### config.mk
export PLATFORM = asap7
export DESIGN_NAME = square_arbiter
export DESIGN_NICKNAME = d
export VERILOG_FILES = /design/src/rtl/square_arbiter.sv
export SDC_FILE = /design/constraint.sdc
export NUM_CORES = 1
export LEC_CHECK = 0
export BUFFER_PORTS_ARGS = -buffer_cell BUFx2_ASAP7_75t_R
export CORE_MARGIN = 2.5
export CORE_UTILIZATION = 55
export CORNER = TC
export CTS_CLUSTER_SIZE = 8
export DETAILED_ROUTE_END_ITERATION = 8
export PLACE_DENSITY = 0.9
export SLEW_MARGIN = 20
export SYNTH_ARGS = -nofsm -noshare
export SYNTH_HDL_FRONTEND = slang
export SYNTH_SLANG_ARGS = --single-unit
### constraint.sdc
# times in ps, capacitances in fF
create_clock -name clk -period 510 [get_ports clk]
set_input_delay 25.5 -clock clk [delete_from_list [all_inputs] [get_ports clk]]
set_output_delay 25.5 -clock clk [all_outputs]
set_load 0.5 [all_outputs]
### src/rtl/square_arbiter.sv
// Round-robin arbiter that shares one 3-bit squarer among N_REQ requesters.
// Holds one registered result per response and counts completed responses.

module square (
    input  logic [2:0] num,
    output logic [5:0] square_num
);
    assign square_num = {3'b000, num} * {3'b000, num};
endmodule

module square_arbiter #(
    parameter int unsigned N_REQ = 4,
    parameter int unsigned IDW   = 2
) (
    input  logic               clk,
    input  logic               rst_n,
    input  logic [N_REQ-1:0]   req_valid,
    input  logic [3*N_REQ-1:0] req_num,
    output logic [N_REQ-1:0]   req_ready,
    output logic               rsp_valid,
    output logic [IDW-1:0]     rsp_id,
    output logic [5:0]         rsp_square,
    input  logic               rsp_ready,
    output logic [7:0]         done_cnt
);
    typedef enum logic {EMPTY, FULL} state_t;

    state_t      state;
    logic [IDW-1:0] ptr;
    logic        can_accept;
    logic        found;
    logic        transfer;
    int unsigned win_i;
    logic [2:0]  sq_in;
    logic [5:0]  sq_out;

    assign rsp_valid  = (state == FULL);
    assign can_accept = (state == EMPTY) || rsp_ready;
    assign transfer   = found && can_accept;

    // Two passes give the rotated priority: first ptr..N_REQ-1, then 0..ptr-1.
    always_comb begin
        found = 1'b0;
        win_i = 0;
        for (int unsigned i = 0; i < N_REQ; i++) begin
            if (!found && (i >= 32'(ptr)) && req_valid[i]) begin
                found = 1'b1;
                win_i = i;
            end
        end
        for (int unsigned i = 0; i < N_REQ; i++) begin
            if (!found && req_valid[i]) begin
                found = 1'b1;
                win_i = i;
            end
        end
    end

    always_comb begin
        req_ready = '0;
        sq_in     = '0;
        for (int unsigned i = 0; i < N_REQ; i++) begin
            if (win_i == i) begin
                req_ready[i] = rst_n && transfer;
                sq_in        = req_num[3*i +: 3];
            end
        end
    end

    square u_square (
        .num        (sq_in),
        .square_num (sq_out)
    );

    always_ff @(posedge clk or negedge rst_n) begin
        if (!rst_n) begin
            state      <= EMPTY;
            ptr        <= '0;
            rsp_id     <= '0;
            rsp_square <= '0;
            done_cnt   <= '0;
        end else begin
            if (transfer) begin
                state      <= FULL;
                rsp_square <= sq_out;
                rsp_id     <= IDW'(win_i);
                ptr        <= IDW'((win_i + 1) % N_REQ);
            end else if ((state == FULL) && rsp_ready) begin
                state <= EMPTY;
            end
            if ((state == FULL) && rsp_ready)
                done_cnt <= done_cnt + 8'd1;
        end
    end
endmodule

Word-level counts from Yosys, hierarchy flattened --
Cells that the tools add are included.
Word-level totals: flip-flop bits (word level) 19, bits of input ports 19, output and inout bits 21, word-level logic and storage cells 63
Cells by class: $add $sub $neg 2, multiply operators 1, magnitude comparators 3, equality and inequality tests 3, muxes and demuxes 25, bitwise gates (word level) 1, reductions and logical operators 23
Operators with widths (number):
- $mux 32 | 4
- $eq 32x2->1 const B | 2
- $eq 32x1->1 const B | 1
- $logic_not 32->1 | 1
- $mux 1 | 15
- $logic_and 1x1->1 | 13
- $mux 3 | 4
- $add 8x1->8 const B | 1
- $logic_not 1->1 | 7
- $mul 3x3->6 | 1
- $ge 1x2->1 const A | 2
- $mux 2 | 2
- $add 2x1->2 const B | 1
- $ge 2x2->1 const A | 1
- $reduce_bool 2->1 | 1
- $logic_or 1x1->1 | 1
- $not 1->1 | 1

Logic depth before layout (Yosys ltp) --
Gate-level depths: netlist of the first run.
depth after elaboration 32, gate-level depth with buffers 8, depth with buffers taken out 7

Modules after synthesis --
Synthesis of the first run repeated with hierarchy kept, for this count alone.
Second synthesis, totals: cell total of the unflattened synthesis 128, area total of the unflattened synthesis 16.927 um^2
By module, submodules not included:
- square_arbiter | times used 1, cells each 119, area each 16.096 um^2
- square | times used 1, cells each 9, area each 0.831 um^2

Least setup slack after synthesis of the first run --
No wires, ideal clock.
path type register to register, start point reg ptr[1], end point reg rsp_square[3], arrival time 248.7 ps, required time 481.8 ps, setup slack 233.1 ps, cell stages (with the launch flop) 8, path buffers 1, cell sequence DFFASRHQNx1 AO21x1 AO221x1 BUFx3 AND2x2 AO21x1 XOR2x2 OAI22x1
Between the ends: word-level cells in the longest chain between the ends 32, elaborated cells between the ends (all ways) 45, those cells by class mul (1); order compare (3); eq/ne (3); mux (19); reduce/logical (19)
RTL lines:
- from (decl) | RTL line 29 | logic [IDW-1:0] ptr;
- from (signal assigned) | RTL line 87 | ptr <= IDW'((win_i + 1) % N_REQ);
- $ge 1x2->1 | RTL line 46 | if (!found && (i >= 32'(ptr)) && req_valid[i]) begin
- $logic_and 1x1->1 | RTL line 46
- $mux 1 | RTL line 46
- $logic_not 1->1 | RTL line 46
- $logic_and 1x1->1 (2 in a row) | RTL line 46
- $mux 1 | RTL line 46
- $logic_not 1->1 | RTL line 46
- $logic_and 1x1->1 (2 in a row) | RTL line 46
- [... 11 more ...]
- $logic_and 1x1->1 | RTL line 52 | if (!found && req_valid[i]) begin
- $mux 1 | RTL line 52
- $logic_not 1->1 | RTL line 52
- $logic_and 1x1->1 | RTL line 52
- $mux 32 | RTL line 52
- $logic_not 32->1 | RTL line 63 | if (win_i == i) begin
- $mux 3 (4 in a row) | RTL line 63
- $mul 3x3->6 | RTL line 8 | assign square_num = {3'b000, num} * {3'b000, num};
- to (signal assigned) | RTL line 85 | rsp_square <= sq_out;
- to (decl) | RTL line 22 | output logic [5:0] rsp_square,
Several ways; a longest one is shown, not always the timed one. A chain may end at the register's enable or synchronous reset.

Final worst setup path of the first run --
start point reg ptr[1], end point out req_ready[0]
Between the ends: word-level cells in the longest chain between the ends 29, elaborated cells between the ends (all ways) 39, those cells by class order compare (3); mux (16); reduce/logical (20)
RTL lines:
- parallel branches: the longest is 28 deep, another holds $ge 1x2->1
- $mux 1 * | RTL line 63
- to (decl) | RTL line 19 | output logic [N_REQ-1:0] req_ready,
Every way passes the cells marked *.

==> flow_summary.ini, run 1 <==
[timing]
final_min_period_over_clock_period = 0.629
achievable-frequency_mhz = 3120
setup_violations = 0
final.setup_skew_ps = 4.26
rsz0062_at_grt = false
worst_slew_margin_rel = 0.717
setup_total_negative_slack_ps = 0
max_slew.worst_pin.slew_ps = 90.5
hold_ws_ps = 4.46
number_of_pins_exceeding_their_max_slew_limit_in_the_final_report = 0
period_minus_slack_ps = 321
finalHoldViolations = 0

[die]
initial_core_util = 0.578
core_region_area_um2 = 27.1
placementRows = 19
die-area_um2 = 107
chipWidth_um = 10.3
pin_count = 40
die-height_um = 10.3

[clock_network]
cts_setup_buffers = 0
resized_cells_post_cts = 0
tritoncts.num_buffers = 3
htree_num_levels = 1
max-clock-path-buffers = 2
cts.sink_count = 18
clkLatencyLatePin_ps = 46
tritoncts = built
worst_setup_hold_path_clk_slew_ps = 33
cts_root_buf = BUFx2

[synth]
synth_area_per_inst_um2 = 0.134
synth_ff_type = DFFASRHQNx1
ys_seq_elements = 18
synth_cell_types = 26
yosysSeqAreaShare = 0.435
postSynthCellCount = 117
netlist_area_um2 = 15.7
synth_warnings = 1
ys_async_sr_fraction = 1.00

[route]
initialDrtViolationCount = 27
detailroute.via_count = 1243
first_pass_iters = 5
detail_route.wirelength.m2_um = 98
m4_wirelength_um = 33
detailroute.wirelength.m3_um = 203
antenna_violating_nets_left = 0
post-route-drc-count = 0
routedWlPerCell_um = 1.77
routed_wl_um = 376
vias_per_cell = 5.86

[power_and_ir_drop]
ir_worst_vdd_mv = 4.84
leakagePower_nw = 13.0
p_per_area_mw_per_mm2 = 8850

[cells_and_area]
layout.nets = 194
layout-drive-gt1-share = 0.397
post_route_cell_area_um2 = 20.5
final_cells = 212
layout_stage_area_growth_over_the_synthesis_result_pct = 30.8
antenna_cells_inserted = 0
utilization = 0.757

[global_routing]
global_route.usage.total = 0.0413
grt.m4_usage = 0.0189
m3_usage = 0.0916
grt-ovfl-total = 0
m2_usage = 0.0640
busiest_layer = M3
grt_pass1_wl_um = 580
first_global_vias = 1243
grt_max_degree = 23

[place]
detailed_place.area_um2 = 20.0
portBuffers = 38
place_hpwl_um = 319
place_congestion = 0.501
post_place_cells = 206

[min_path]
hold-path-endpoint = rsp_valid$_DFFE_PN0P_
worstHoldPathType = primary input to flip-flop
hold_startpoint = rsp_ready
worst_hold_path.num_cells = 3

[critical_path]
setup.worst_path.end_class = output pin
crit_required_ps = 485
crit_arrival_ps = 295
timing_worst_setup_path_type = flip-flop to output pin
worst-r2r-setup-slack_ps = 210
start_kind = flip-flop
regToRegEndpoint = rsp_square[2]$_DFFE_PN0P_
worst-r2r-cell-count = 7
crit-reg2reg-launch = ptr[1]$_DFFE_PN0P_
critPathMaxFanout = 5

[run_status]
run_status = finished, final reports clean

[flow_run]
max_cap_viol_count = 0
==> sequential cells by signal, summed over array words and instances (netlist names) <==
name	flops
done_cnt	8
rsp_square	5
rsp_valid	1
ptr	2
rsp_id	2
==> how the worst max path moves through the flow <==
stage,depth (start not counted),startpoint,slack [ps],end
after floorplan,7,ptr[1]$_DFFE_PN0P_,233,rsp_square[3]$_DFFE_PN0P_
after global placement,7,ptr[1]$_DFFE_PN0P_,222,rsp_square[2]$_DFFE_PN0P_
after detailed placement,6,ptr[1]$_DFFE_PN0P_,213,rsp_square[3]$_DFFE_PN0P_
after CTS,6,ptr[1]$_DFFE_PN0P_,189,req_ready[2]
after global routing,6,ptr[1]$_DFFE_PN0P_,179,req_ready[2]
final,6,ptr[1]$_DFFE_PN0P_,189,req_ready[0]
==> where the power goes <==
group          total (mW)  leakage (nW)  internal, mW  switching (mW)
Clock              0.0258         0.443        0.0126          0.0131
Combinational      0.0821          9.34        0.0451          0.0369
Sequential         0.0741          3.21        0.0611          0.0129
==> synth_stat cells, types with 3 or more instances <==
cell type    instances  area (um2)
AND2x2               5       0.437
AO21x1              12        1.05
DFFASRHQNx1         18        6.82
INVx1               26        1.14
OA211x2              5       0.583
OA21x2               8       0.816
OAI21x1              7       0.816
OAI22x1              4       0.583
OR3x1                5       0.437
XNOR2x2              3       0.481
==> layer usage <==
metal | up-vias | share of wire
M7 | - | 0
M6 | 0 | 0
M5 | 0 | 0.11
M4 | 37 | 0.088
M3 | 82 | 0.54
M2 | 645 | 0.26
M1 | 479 | -
==> cells by family after synthesis <==
family / Yosys count / share of synthesized area
compound gates: 41 / 0.295
buf+inv: 30 / 0.0929
xor+xnor: 5 / 0.0520
simple gates: 21 / 0.120
other cells: 2 / 0.00557
flops: 18 / 0.435
==> area by class of cell <==
type                            instances  area [um2]
Multi-Input combinational cell         67        7.33
Timing Repair Buffer                   40        2.92
Sequential cell                        18        6.82
Tie cell                               19       0.831
Tap cell                               38        1.11
Fill cell                             154        6.60
Inverter                               26        1.14
Clock buffer                            4       0.394
==> what timing repair did <==
| action | in CTS | in global routing |
|---|---|---|
| hold buffers | 1 | 1 |
| endpoints found under the hold margin | 18 | 3 |
| endpoints found under the setup margin | 0 | 0 |
==> placed cells by master (no fill, tap or decap), drive strengths merged, types with 4 or more instances in the layout <==
cell type and n:
DFFASRHQN 18, OA211 5, OAI21 7, AO21 12, OR3 5, OA21 8, BUF 44, INV 26
TIEHI 18, XNOR2 4, AND2 5, OAI22 4
==> critical path, cell delays in order, from the launching register on <==
cell,delay (ps)
DFFASRHQNx1,79
INVx1,24
AO21x1,26
AO21x1,37
AND2x2,31
AND4x1,32
BUFx2,20
==> per-stage QoR <==
stage	setup slack, ps	power, mW
5_1_grt	179	0.190
3_5_place_dp	213	0.159
3_3_place_gp	222	0.157
6_report	189	0.182
2_1_floorplan	233	0.132
4_1_cts	189	0.184
Power figures use the tool's default switching activity.
==> run 2, diff against run 1 <==
Settings changed: CORE_UTILIZATION 55 to 51, PLACE_DENSITY 0.9 to 0.84.
Clock period 510 ps to 320 ps, I/O delays scaled along.
==> run 2 against run 1 <==
Effect of this change:
- sequential power is 59% higher
- largest cell class unchanged
- clock power is 57% higher
- routed wire length down 0.53%
- critical path type unchanged
- first-iteration DRC count up 85%
- largest power group unchanged
- count of clock-buffer cells in the layout is the same
- combinational power grew 62%
==> flow_summary.ini, run 2 (synthesis gave the netlist of run 1 again) <==
[run_status]
run_status = finished, final reports clean

[timing]
period_minus_slack_ps = 303
rsz0062_at_grt = false
worst_slew_margin_rel = 0.747
setup_total_negative_slack_ps = 0
setup_violations = 0
number_of_pins_exceeding_their_max_slew_limit_in_the_final_report = 0
finalHoldViolations = 0
final.setup_skew_ps = 3.87
achievable-frequency_mhz = 3310
final_min_period_over_clock_period = 0.945
max_slew.worst_pin.slew_ps = 81.0

[critical_path]
timing_worst_setup_path_type = flip-flop to output pin
critical_path.startpoint = ptr[0]$_DFFE_PN0P_
crit_end = req_ready[0]
setup.worst_path.end_class = output pin
start_kind = flip-flop
worst-r2r-setup-slack_ps = 22
critPathMaxFanout = 8
worst-r2r-cell-count = 7
crit-reg2reg-launch = ptr[1]$_DFFE_PN0P_
regToRegEndpoint = rsp_square[2]$_DFFE_PN0P_
crit_arrival_ps = 287
crit_required_ps = 304

[min_path]
worst_hold_path.num_cells = 4
worstHoldPathType = primary input to flip-flop

[global_routing]
grt_pass1_wl_um = 588
grt-ovfl-total = 0
global_route.usage.total = 0.0408
grt_max_degree = 19
first_global_vias = 1262

[cells_and_area]
layout_stage_area_growth_over_the_synthesis_result_pct = 32.5
max_flop_register = done_cnt
layout.nets = 197
layout-drive-gt1-share = 0.412
layout.filler_cells = 146
antenna_cells_inserted = 0
reg.largest.list = done_cnt (8), rsp_square (5)
layout_common_cells = 44 x BUFx2, 26 x INVx1, 18 x DFFASRHQNx1, 18 x TIEHIx1, 11 x AO21x1
post_route_cell_area_um2 = 20.8
largest_register_ffs = 8
layout.cells.most_common = BUFx2

[clock_network]
tritoncts.num_buffers = 3
cts.sink_count = 18
clkLatencyLatePin_ps = 45
htree_num_levels = 1
max-clock-path-buffers = 2
worst_setup_hold_path_clk_slew_ps = 32
cts_root_buf = BUFx2
tritoncts = built

[route]
detailroute.via_count = 1234
routed_wl_um = 374
post-route-drc-count = 0
vias_per_cell = 5.74
antenna_violating_nets_left = 0
routedWlPerCell_um = 1.74
first_pass_iters = 3
initialDrtViolationCount = 50

[place]
place_hpwl_um = 324
place_congestion = 0.496
detailed_place.area_um2 = 20.1
portBuffers = 38

[die]
die-height_um = 10.5
placementRows = 19
chipWidth_um = 10.5
initial_core_util = 0.556
die-area_um2 = 111
core_region_area_um2 = 28.3
pin_count = 40

[power_and_ir_drop]
p_per_area_mw_per_mm2 = 14000
ir_worst_vdd_mv = 8.12
leakagePower_nw = 13.3

[flow_run]
max_cap_viol_count = 0
==> run 2: worst min-delay path by stage <==
stage,startpoint,to,slack [ps]
global route,req_num[10],rsp_square[5]$_DFFE_PN0P_,6
detailed placement,rst_n,rsp_square[2]$_DFFE_PN0P_,32
finish,req_num[10],rsp_square[5]$_DFFE_PN0P_,8
floorplan,rst_n,done_cnt[0]$_DFFE_PN0P_,-5
CTS,req_num[10],rsp_square[5]$_DFFE_PN0P_,7
global placement,rst_n,rsp_square[3]$_DFFE_PN0P_,31
==> run 2: area by class of cell <==
type	count	area, um2	share of cell area
Multi-Input combinational cell	67	7.35	0.353
Sequential cell	18	6.82	0.328
Timing Repair Buffer	43	3.16	0.152
Inverter	26	1.14	0.0547
Tap cell	38	1.11	0.0533
Tie cell	19	0.831	0.0399
Clock buffer	4	0.394	0.0189
==> run 2: stage by stage <==
step / hold slack [ps] / util / setup WS (ps) / total power, mW / cells
2_1_floorplan: -5.16 / - / 43.1 / 0.211 / 134
3_3_place_gp: 31.4 / 0.711 / 30.1 / 0.250 / 207
3_5_place_dp: 32.4 / 0.711 / 23.2 / 0.254 / 207
4_1_cts: 7.11 / 0.733 / 8.76 / 0.294 / 214
5_1_grt: 6.47 / 0.736 / 7.20 / 0.306 / 215
6_report: 7.76 / 0.736 / 17.5 / 0.292 / 215
==> run 2: what timing repair did <==
action	CTS	global route
setup endpoints to repair	0	2
setup buffers	0	1
endpoints found under the hold margin	19	0
gates resized for setup	0	1
hold buffers	3	0
==> run 2: layer usage <==
layer / wire length [um] / global-route usage / up-vias
M5: 42 / 0.0281 / 0
M1: - / - / 485
M7: 0 / 0 / -
M4: 37 / 0.0209 / 29
M3: 191 / 0.0879 / 81
M2: 102 / 0.0625 / 639
M6: 0 / 0 / 0
==> run 2: where the power goes <==
group          total [mW]  internal [mW]  switching [mW]
sequential          0.118         0.0975          0.0205
clock              0.0404         0.0201          0.0203
combinational       0.133         0.0738          0.0596
==> run 2: critical path: stages, from the launching register on <==
cell	delay [ps]
DFFASRHQNx1	84
AO221x1	71
AND2x2	33
AND4x1	32
BUFx2	20
==> run 3, diff against run 2 <==
Settings changed: CORE_MARGIN 2.5 to 1.
Clock period 320 ps to 310 ps, I/O delays scaled along.
==> run 3 against run 2 <==
Effect of this change:
- clock power rose by 5%
- via count rose by 3.1%
- flip-flop and latch count is the same
- highest routed layer unchanged
==> flow_summary.ini, run 3 (synthesis gave the netlist of run 1 again) <==
[cells_and_area]
layout.nets = 199
antenna_cells_inserted = 0
max_flop_register = done_cnt
layout_common_cells = 44 x BUFx2, 26 x INVx1, 18 x DFFASRHQNx1, 18 x TIEHIx1, 11 x AO21x1
layout-drive-gt1-share = 0.419
largest_register_ffs = 8
reg.largest.list = done_cnt (8), rsp_square (5)
layout.filler_cells = 146
layout_stage_area_growth_over_the_synthesis_result_pct = 34.0
layout.cells.most_common = BUFx2

[critical_path]
timing_worst_setup_path_type = flip-flop to flip-flop
crit_path_max_incr_delay_ps = 71
crit_required_ps = 339
timing.critical_path.cells = BUFx3 -> OA211x2 -> OAI21x1 -> AOI211x1 -> OAI22x1 -> OA21x2 -> OA21x2
critical-path-top-delay-family = compound AO/OA/AOI/OAI gates
critPathMaxFanout = 5
worst-r2r-setup-slack_ps = 15
path_buf_inv = 1
setup.worst_path.end_class = flip-flop
start_kind = flip-flop
worst_path_max_delay_cell = DFFASRHQNx1
cpMostUsedCell = OA21x2
crit_arrival_ps = 324

[clock_network]
tritoncts.num_buffers = 3
htree_num_levels = 1
cts.sink_count = 18
max-clock-path-buffers = 2
tritoncts = built
worst_setup_hold_path_clk_slew_ps = 32
clkLatencyLatePin_ps = 46
cts_root_buf = BUFx2

[route]
post-route-drc-count = 0
initialDrtViolationCount = 21
antenna_violating_nets_left = 0
detailroute.via_count = 1272
first_pass_iters = 2
vias_per_cell = 5.81
routedWlPerCell_um = 1.46
routed_wl_um = 319

[timing]
setup_violations = 0
number_of_pins_exceeding_their_max_slew_limit_in_the_final_report = 0
max_slew.worst_pin.slew_ps = 77.2
worst_slew_margin_rel = 0.759
final.setup_skew_ps = 4.41
period_minus_slack_ps = 295
achievable-frequency_mhz = 3390
finalHoldViolations = 0
final_min_period_over_clock_period = 0.950
rsz0062_at_grt = false
setup_total_negative_slack_ps = 0

[die]
die-area_um2 = 57.0
die-height_um = 7.55
chipWidth_um = 7.55
initial_core_util = 0.528
pin_count = 40
core_region_area_um2 = 29.7
placementRows = 20

[power_and_ir_drop]
ir_worst_vdd_mv = 8.76
p_per_area_mw_per_mm2 = 14400
leakagePower_nw = 13.6
p_total_uw = 302

[run_status]
run_status = finished, final reports clean

[global_routing]
grt_pass1_wl_um = 526
grt-ovfl-total = 0
first_global_vias = 1309
grt_max_degree = 19
global_route.usage.total = 0.0708

[place]
portBuffers = 38
place_congestion = 0.479
place_hpwl_um = 264

[flow_run]
max_cap_viol_count = 0

[min_path]
worstHoldPathType = primary input to flip-flop
[run 3: cell count changes in the layout (fill, tap and decap cells not counted), sizes merged]
| cell | change |
|---|---|
| BUF | +2 |
[run 3: worst reg2reg max path, delay by kind of cell, from the launching register on]
kind / cells / stage delay (ps)
buffers and inverters: 1 / 28
AO/OA/AOI/OAI: 6 / 179
flip-flops: 1 / 71
[run 3: path summary, 6_finish.rpt]
check	startpoint	end	depth (start not counted)
worst max-delay path	ptr[1]$_DFFE_PN0P_	rsp_square[2]$_DFFE_PN0P_	7
worst min-delay path	req_num[10]	rsp_square[5]$_DFFE_PN0P_	4
worst max register to register	ptr[1]$_DFFE_PN0P_	rsp_square[2]$_DFFE_PN0P_	7
worst min register to register	rsp_square[0]$_DFFE_PN0P_	rsp_square[0]$_DFFE_PN0P_	1
max in group asynchronous	rst_n	done_cnt[0]$_DFFE_PN0P_	3
min in group asynchronous	rst_n	rsp_square[3]$_DFFE_PN0P_	3
[run 3: report_power, final]
| group | leakage (nW) | total (mW) | switching [mW] | internal (mW) |
|---|---|---|---|---|
| clock network | 0.443 | 0.0423 | 0.0215 | 0.0208 |
| logic | 9.90 | 0.139 | 0.0614 | 0.0779 |
| registers | 3.21 | 0.121 | 0.0203 | 0.101 |
| total | 13.6 | 0.302 | 0.103 | 0.199 |
[run 3: metal layers]
layer	GRT usage	vias up	routed length [um]
M1	-	489	-
M2	0.121	656	90
M3	0.156	92	170
M4	0.0208	35	27
M5	0.0477	0	31
M6	0	0	0
M7	0	-	0
[run 3: repair_timing]
item	in CTS	in global routing
setup buffers	1	0
endpoints found under the hold margin	19	0
gates resized for setup	0	1
setup endpoints to repair	2	1
hold buffers	3	0
[run 3: final cells by class]
cell class	count	area [um2]	area share
sequential	18	6.82	0.324
inverter	26	1.14	0.0541
tie	19	0.831	0.0395
timing repair buffer	45	3.34	0.159
tap	40	1.17	0.0554
clock buffer	4	0.394	0.0187
multi-input combinational	67	7.35	0.349
[run 3: stage by stage]
| stage | std cells | util | setup WS, ps | hold WS [ps] | area [um2] |
|---|---|---|---|---|---|
| 2_1_floorplan | 134 | - | 33.1 | -5.66 | 16.4 |
| 3_3_place_gp | 211 | 0.683 | 27.2 | 31.1 | 20.3 |
| 3_5_place_dp | 211 | 0.683 | 18.5 | 31.3 | 20.3 |
| 4_1_cts | 219 | 0.707 | 10.3 | 5.73 | 21.0 |
| 5_1_grt | 219 | 0.707 | 9.71 | 4.03 | 21.0 |
| 6_report | 219 | 0.707 | 15.4 | 5.85 | 21.0 |
